`config.mk`:
```
export PLATFORM = ihp-sg13g2
export DESIGN_NAME = fmuls_wb_seq
export DESIGN_NICKNAME = d
export VERILOG_FILES = /design/src/rtl/fmuls_pkg.sv /design/src/rtl/fmuls_sat.sv /design/src/rtl/fmuls_wb_seq.sv
export SDC_FILE = /design/constraint.sdc
export NUM_CORES = 1
export LEC_CHECK = 0
export BUFFER_PORTS_ARGS = -buffer_cell sg13g2_buf_2
export CAP_MARGIN = 40
export CORE_MARGIN = 17
export CORE_UTILIZATION = 45
export DETAILED_ROUTE_END_ITERATION = 8
export GPL_TIMING_DRIVEN = 0
export PLACE_DENSITY = 0.77
export RECOVER_POWER = 25
export SYNTH_ARGS = -nofsm -noshare
export SYNTH_HDL_FRONTEND = slang
export SYNTH_SLANG_ARGS = --single-unit
```
`constraint.sdc`:
```
create_clock -name i_clk -period 0.8 [get_ports i_clk]
set_input_delay 0.04 -clock i_clk [delete_from_list [all_inputs] [get_ports i_clk]]
set_output_delay 0.04 -clock i_clk [all_outputs]
set_load 0.01 [all_outputs]
```
`src/rtl/fmuls_pkg.sv`:
```
// Shared types and constants for the FMULS writeback sequencer.
package fmuls_pkg;

  typedef enum logic [1:0] {
    IDLE  = 2'd0,
    WR_LO = 2'd1,
    WR_HI = 2'd2
  } state_e;

  localparam int SREG_C_BIT = 0;
  localparam int SREG_Z_BIT = 1;
  localparam int R0_IDX     = 0;
  localparam int R1_IDX     = 1;

endpackage

```
`src/rtl/fmuls_sat.sv`:
```
// Combinational saturation and zero detect on the 16-bit FMULS result.
// Saturation of -1.0 x -1.0 is only active when FMULS_WB_SAT_EN is defined.
module fmuls_sat (
  input  logic [15:0] val_i,
  input  logic        prod_msb_i,
  output logic [15:0] val_o,
  output logic        sat_o,
  output logic        zero_o
);

`ifdef FMULS_WB_SAT_EN
  // 0x8000 with a clear product MSB can only come from -1.0 x -1.0.
  assign sat_o = (val_i == 16'h8000) && !prod_msb_i;
`else
  logic unused_prod_msb;
  assign unused_prod_msb = prod_msb_i;
  assign sat_o           = 1'b0;
`endif

  assign val_o  = sat_o ? 16'h7FFF : val_i;
  assign zero_o = (val_o == 16'h0000);

endmodule

```
`src/rtl/fmuls_wb_seq.sv`:
```
// FMULS writeback sequencer: captures R1:R0, writes R0 then R1, updates SREG C/Z.
// Optional saturation of the single overflow case via FMULS_WB_SAT_EN.
// Handshake: a result is accepted on a rising edge where i_valid && o_ready;
// upstream holds data until then, and i_valid while o_ready=0 is ignored.
module fmuls_wb_seq
  import fmuls_pkg::*;
#(
  parameter int ADDR_W  = 5,
  parameter int LO_ADDR = R0_IDX,
  parameter int HI_ADDR = R1_IDX
) (
  input  logic              i_clk,
  input  logic              i_rst,
  input  logic              i_valid,
  output logic              o_ready,
  input  logic [7:0]        i_r1,
  input  logic [7:0]        i_r0,
  input  logic              i_prod_msb,
  output logic              o_rf_we,
  output logic [ADDR_W-1:0] o_rf_addr,
  output logic [7:0]        o_rf_data,
  output logic              o_sreg_we,
  output logic              o_flag_c,
  output logic              o_flag_z,
  output logic              o_sat,
  output logic              o_done,
  output logic [1:0]        o_dbg_state
);

  state_e              state_q;
  logic                ready_q;
  logic                we_q;
  logic [ADDR_W-1:0]   addr_q;
  logic [7:0]          data_q;
  logic                sreg_we_q;
  logic [1:0]          sreg_q;
  logic                sat_q;
  logic                done_q;
  logic [7:0]          hi_q;
  logic [1:0]          cap_flags_q;
  logic                cap_sat_q;

  logic [15:0]         val_d;
  logic                sat_d;
  logic                zero_d;
  logic                accept;

  assign accept = i_valid && ready_q;

  fmuls_sat u_sat (
    .val_i      ({i_r1, i_r0}),
    .prod_msb_i (i_prod_msb),
    .val_o      (val_d),
    .sat_o      (sat_d),
    .zero_o     (zero_d)
  );

  always_ff @(posedge i_clk) begin
    if (i_rst) begin
      state_q     <= IDLE;
      ready_q     <= 1'b1;
      we_q        <= 1'b0;
      addr_q      <= '0;
      data_q      <= '0;
      sreg_we_q   <= 1'b0;
      sreg_q      <= '0;
      sat_q       <= 1'b0;
      done_q      <= 1'b0;
      hi_q        <= '0;
      cap_flags_q <= '0;
      cap_sat_q   <= 1'b0;
    end else begin
      // Every output is a pulse for one state; default them all quiet.
      ready_q   <= 1'b1;
      we_q      <= 1'b0;
      addr_q    <= '0;
      data_q    <= '0;
      sreg_we_q <= 1'b0;
      sreg_q    <= '0;
      sat_q     <= 1'b0;
      done_q    <= 1'b0;
      case (state_q)
        WR_LO: begin
          state_q   <= WR_HI;
          we_q      <= 1'b1;
          addr_q    <= ADDR_W'(HI_ADDR);
          data_q    <= hi_q;
          sreg_we_q <= 1'b1;
          sreg_q    <= cap_flags_q;
          sat_q     <= cap_sat_q;
          done_q    <= 1'b1;
        end
        default: begin
          // IDLE and WR_HI both accept; WR_HI accepting gives back-to-back.
          if (accept) begin
            state_q                 <= WR_LO;
            ready_q                 <= 1'b0;
            we_q                    <= 1'b1;
            addr_q                  <= ADDR_W'(LO_ADDR);
            data_q                  <= val_d[7:0];
            hi_q                    <= val_d[15:8];
            cap_flags_q[SREG_C_BIT] <= i_prod_msb;
            cap_flags_q[SREG_Z_BIT] <= zero_d;
            cap_sat_q               <= sat_d;
          end else begin
            state_q <= IDLE;
          end
        end
      endcase
    end
  end

  assign o_ready     = ready_q;
  assign o_rf_we     = we_q;
  assign o_rf_addr   = addr_q;
  assign o_rf_data   = data_q;
  assign o_sreg_we   = sreg_we_q;
  assign o_flag_c    = sreg_q[SREG_C_BIT];
  assign o_flag_z    = sreg_q[SREG_Z_BIT];
  assign o_sat       = sat_q;
  assign o_done      = done_q;
  assign o_dbg_state = state_q;

endmodule
```
==> metrics.md, run 1 <==
| Metric | Value |
|---|---|
| Outcome | finished with violations |
| Failing checks | setup timing |
| F_max | 1080 MHz |
| Top delay family on crit path | buffers and inverters |
| Relative slew slack | 0.922 |
| CTS Root Cell | buf_2 |
| Post-DR wirelength/cell | 22.3 µm |
| Worst setup endpoint | o_rf_data[6] |
| Leakage power of the design | 84.2 nW |
| Worst setup path startpoint | o_rf_addr[0] |
| Placed Instances | 181 |
| Actual slew at the worst max-slew pin | 0.196 ns |
| Global Route Metal2 Usage | 0.162 |
| Clock tree buffer depth | 2 |
| Setup TNS | -1.27 ns |
| Clock-pin slew on the worst setup and hold paths | 0.08 ns |
| R2R Setup Slk | -0.12 ns |
| DP HPWL | 3240 µm |
| Drt first pass iters | 4 |
| Post-DRT Antenna Nets | 0 |
| Area leader, netlist | dfrbpq_1 |
| Antenna Cells | 0 |
| First-pass GRT wire length | 6650 µm |
| Worst vdd ir | 7.89 mV |
| CTS Buf Count | 5 |
| Tot GR Track Use | 0.0640 |
| Ports | 42 |
| Die height | 100 µm |
| Max FO, Critical Path | 8 |
| Metal4 Resource Use GR | 0 |
| Initial antenna violation count | 0 |
| Worst Path Required | 0.89 ns |
| Synth Area per Inst | 17.8 µm² |
| Max-fanout violation count | 0 |
| Final setup viols | 21 |
| Final WS setup | -0.125 ns |
| Site row count | 16 |
| R2R cell count | 7 |
| Synth top area cells | dfrbpq_1 (60%), a21o_1 (5.2%), o21ai_1 (5.1%), a21oi_1 (4.6%), buf_1 (4.4%) |
| P&R area growth vs syn | 51.4% |
| Number of DRC markers in iteration 0 | 60 |
| Worst setup EP type | flip-flop |
| CP cell instances | nand2b_2 -> buf_1 -> nand3b_1 -> buf_4 -> inv_4 -> buf_8 -> a21o_1 |
| Layout cell share with drive strength beyond 1 | 0.312 |
| Period utilisation layout | 1.16 |
| Nets | 221 |
| Cell Count, Final, Fillers Out | 202 |
| Setup CP Type | reg2reg |
| Reg2reg end | o_rf_data[6] |
| RSZ-0062 raised after global routing | yes |
| Htree depth | 2 |
| Seq cells post-synth | 24 |
| Hold Path Depth | 3 |
| Crit path buf inv count | 4 |
| Critical path arrival | 1.01 ns |
| Clock Sinks | 24 |
| CP Launch Type | flip-flop |
| Max-slew violation count | 0 |
| N_taps | 0 |
| Starting Density | 0.494 |
| Yosys top cell area share | 0.599 |
| Vias in the first global route | 1044 |
| Mapped Area | 1960 µm² |
| Worst Hold Class | in2reg |
| DIE WIDTH | 100 µm |
| Fin Hold WS | 0.000165 ns |
| CP Depth | 7 |
| Commonest register cell after synthesis | dfrbpq_1 |
| Total power per unit cell area | 818 nW/µm² |
| Delay of the slowest critical-path stage | 0.20 ns |
| Max-Cap Viols | 0 |
| Yosys warnings | 1 |
| DIE AREA | 10000 µm² |
| Tmin final | 0.925 ns |
| Worst Clk Skew | 0.0140 ns |
| Clock tree from TritonCTS | done |
| Seq/Total Area, Yosys | 0.599 |
| Global-route Metal3 utilization | 0.101 |
| Crit Reg-Reg Startpoint | o_rf_addr[0] |
| Power Total | 2.43 mW |
| Insertion delay to the later sink of the worst-skew pair | 0.21 ns |
| Via count | 1009 |
| Remaining DRCs | 0 |
| GR peak layer | Metal2 |
| Total Wirelength | 4500 µm |
| Core ar. | 3980 µm² |
| Critical Path Slowest Stage Cell | dfrbpq_2 |
| Final hold viol count | 0 |
| Maximum number of pins on one net before global-route repair | 9 |
| Grt total ovfl | 0 |
| Post-Syn Instances | 110 |
| Yosys cell types | 22 |
| IO Port Bufs | 36 |
| Placer Congestion | 0.547 |
| DR vias/cell | 5.00 |
==> registers in the layout (all words and copies together), names as in the netlist <==
| signal | cells |
|---|---|
| sreg_q | 2 |
| cap_flags_q | 2 |
| o_rf_we | 1 |
| o_ready | 1 |
| o_rf_data | 8 |
| o_rf_addr | 1 |
| o_dbg_state | 1 |
| hi_q | 8 |
==> worst min-delay path, stage by stage <==
cell     delay (ns)
buf_2          0.06
nand3_1        0.04
a21oi_1        0.05
==> metrics by stage <==
step	worst slack (ns)	area, µm²	utilization
after floorplan	0.000708	2180	-
after global placement	-0.0668	2500	0.629
after detailed placement	-0.409	2560	0.644
after CTS	-0.0571	2850	0.716
after global routing	-0.170	2970	0.747
final	-0.125	2970	0.747
==> worst min-delay path by stage <==
| stage | start | to | slack, ns |
|---|---|---|---|
| after floorplan | i_rst | o_rf_addr[0] | 0.11 |
| after CTS | i_prod_msb | cap_flags_q[0] | 0.004 |
| after global routing | i_prod_msb | cap_flags_q[0] | 0.008 |
| after global placement | i_rst | o_rf_addr[0] | 0.20 |
| after detailed placement | i_rst | o_rf_addr[0] | 0.20 |
| final | i_prod_msb | cap_flags_q[0] | 0.0002 |
==> placed cells by master, fill, tap and decap left out, drive strengths merged <==
master       instances
tielo                5
dlygate4sd3          3
and2                 3
nor2b                2
nand2b               1
nand4                1
nand2                1
nand3b               1
nor4                 4
buf                 77
a21oi               10
a21o                 8
nor3                 8
nand3                9
inv                  9
tiehi               24
dfrbpq              24
o21ai               11
nor2                 1
==> layout make-up <==
class / count / area, µm²
fillers: 175 / 1010
flip-flops and latches: 24 / 1180
repair buffers: 58 / 655
multi-input cells: 60 / 646
plain buffers: 14 / 160
inverters: 9 / 54.4
tie cells: 29 / 210
clock buffers: 8 / 67.1
==> where the power goes <==
part           total, mW  internal (mW)  switching, mW
combinational      0.315          0.164          0.151
clock              0.426          0.167          0.259
sequential          1.69           1.68         0.0158
==> cells by family after synthesis <==
family | share of synthesized area
other | 0.00739
buffers and inverters | 0.0933
and+or+nand+nor | 0.152
AOI/OAI and AO/OA | 0.149
DFF | 0.599
==> metal layers <==
metal	wire length, µm	vias up
Metal4	101	0
Metal5	0	-
Metal3	1940	18
Metal2	2450	450
Metal1	-	541
==> synthesized netlist by cell type, types with 2 or more instances <==
| cell type | n |
|---|---|
| nor2b_1 | 2 |
| and2_1 | 2 |
| o21ai_1 | 11 |
| dfrbpq_1 | 24 |
| inv_1 | 8 |
| a21oi_1 | 10 |
| nand3_1 | 9 |
| nor3_1 | 8 |
| nor4_1 | 4 |
| buf_2 | 2 |
| a21o_1 | 8 |
| buf_1 | 12 |
==> repair_timing <==
action,CTS,global route
hold buffers,2,1
resized for setup,19,13
setup buffers,7,6
pin swaps,16,7
cloned,0,0
endpoints found under the hold margin,2,1
setup endpoints to repair,23,21
Power figures use the tool's default switching activity.
==> run 2: changes to the inputs <==
==> constraint.sdc (replaced) <==
create_clock -name i_clk -period 0.8 [get_ports i_clk]
set_input_delay 0.04 -clock i_clk [delete_from_list [all_inputs] [get_ports i_clk]]
set_output_delay 0.04 -clock i_clk [all_outputs]
set_load 0.02 [all_outputs]
==> metrics.md, run 2 (synthesis gave the netlist of run 1 again) <==
| Metric | Value |
|---|---|
| Worst vdd ir | 7.17 mV |
| Tot GR Track Use | 0.0642 |
| Via count | 961 |
| Final hold viol count | 0 |
| Final Core Density | 0.716 |
| Grt total ovfl | 0 |
| Worst Clk Skew | 0.00681 ns |
| Most frequent cells in the layout | buf_2 (40), buf_1 (25), tiehi (24) |
| Total power per unit cell area | 846 nW/µm² |
| F_max | 1180 MHz |
| RSZ-0062 raised after global routing | yes |
| DR vias/cell | 4.90 |
| P&R area growth vs syn | 45.1% |
| Layout cell share with drive strength beyond 1 | 0.281 |
| Maximum number of pins on one net before global-route repair | 9 |
| Worst setup EP type | flip-flop |
| Leakage power of the design | 89.4 nW |
| Tmin final | 0.846 ns |
| Worst Path Required | 0.87 ns |
| IO Port Bufs | 36 |
| Most used cell, CP | buf_16 |
| Max FO, Critical Path | 8 |
| Ports | 42 |
| Die height | 100 µm |
| Max-fanout violation count | 0 |
| Failing checks | setup timing |
| CTS Buf Count | 5 |
| Remaining DRCs | 0 |
| CP cell instances | nand2b_2 -> buf_8 -> buf_16 -> buf_16 -> buf_16 -> nand3_1 -> a21oi_1 |
| Delay of the slowest critical-path stage | 0.20 ns |
| Antenna Cells | 0 |
| Clock tree buffer depth | 2 |
| Power Total | 2.41 mW |
| Critical Path Slowest Stage Cell | dfrbpq_2 |
| Site row count | 16 |
| Max-Cap Viols | 0 |
| N_taps | 0 |
| Placer Congestion | 0.489 |
| Vias in the first global route | 1020 |
| Actual slew at the worst max-slew pin | 0.205 ns |
| Post-DR wirelength/cell | 21.8 µm |
| Final setup viols | 16 |
| CP Launch Type | flip-flop |
| Worst Hold Class | in2reg |
| Core ar. | 3980 µm² |
| Placed Instances | 181 |
| DP HPWL | 3270 µm |
| Setup CP Type | reg2reg |
| Initial antenna violation count | 0 |
| First-pass GRT wire length | 6700 µm |
| Post-DRT Antenna Nets | 0 |
| Critical path arrival | 0.92 ns |
| Clock tree from TritonCTS | done |
| Commonest non-fill, non-tap cell in the layout | buf_2 |
| Clock Sinks | 24 |
| Period utilisation layout | 1.06 |
| Cell Count, Final, Fillers Out | 196 |
| Htree depth | 2 |
| Nets | 215 |
| CTS Root Cell | buf_2 |
| DIE WIDTH | 100 µm |
| Starting Density | 0.494 |
| Clock-pin slew on the worst setup and hold paths | 0.07 ns |
| # fillers | 183 |
| Final WS setup | -0.0464 ns |
| Relative slew slack | 0.918 |
| Outcome | finished with violations |
| Number of DRC markers in iteration 0 | 77 |
| Drt first pass iters | 4 |
| DIE AREA | 10000 µm² |
| Insertion delay to the later sink of the worst-skew pair | 0.20 ns |
| Total Wirelength | 4260 µm |
| Max-slew violation count | 0 |
-- run 2: stage by stage --
step / area, µm² / setup WS [ns] / hold WS (ns) / setup TNS (ns)
floorplan: 2180 / -0.0194 / 0.111 / -0.155
global placement: 2500 / -0.0746 / 0.193 / -0.699
detailed placement: 2560 / -0.342 / 0.202 / -4.57
CTS: 2820 / -0.0429 / 0.00659 / -0.274
global route: 2850 / -0.0920 / 0.00248 / -1.11
finish: 2850 / -0.0464 / 0.0227 / -0.357
-- run 2: what timing repair did --
| action | CTS | global route |
|---|---|---|
| endpoints found under the hold margin | 1 | 1 |
| resized for setup | 20 | 4 |
| hold buffers | 1 | 1 |
| endpoints found under the setup margin | 23 | 21 |
| pin swaps | 11 | 2 |
| setup buffers | 6 | 0 |
-- run 2: layout make-up --
type	instances	area, µm²	area share
flip-flops and latches	24	1180	0.415
multi-input cells	60	604	0.212
repair buffers	52	573	0.201
tie cells	29	210	0.0739
plain buffers	14	158	0.0554
clock buffers	8	67.1	0.0236
inverters	9	54.4	0.0191
-- run 2: path summary, 6_finish.rpt --
path,start,to,slack [ns],depth (start not counted)
min reg2reg,cap_flags_q[1],sreg_q[1],0.28,1
max reg2reg,o_rf_addr[0],hi_q[1],-0.05,7
min,i_r1[0],hi_q[0],0.02,3
max,o_rf_addr[0],hi_q[1],-0.05,7
-- run 2: critical path: cells and delay by family, from the launching register on --
kind	cells	cell delay, ns
AOI/OAI and AO/OA	1	0.08
buffers and inverters	4	0.28
DFF	1	0.20
and+or+nand+nor	2	0.17
-- run 2: routing by layer --
metal   vias up  global-route usage  wire length, µm
Metal1      526                   -                -
Metal2      409               0.179             2470
Metal3       26              0.0893             1710
Metal4        0                   0               88
Metal5        -                   0                0
-- run 2: where the power goes --
part	switching, mW	internal, mW	total (mW)
Sequential	0.0166	1.68	1.69
Clock	0.243	0.167	0.410
Combinational	0.157	0.149	0.306
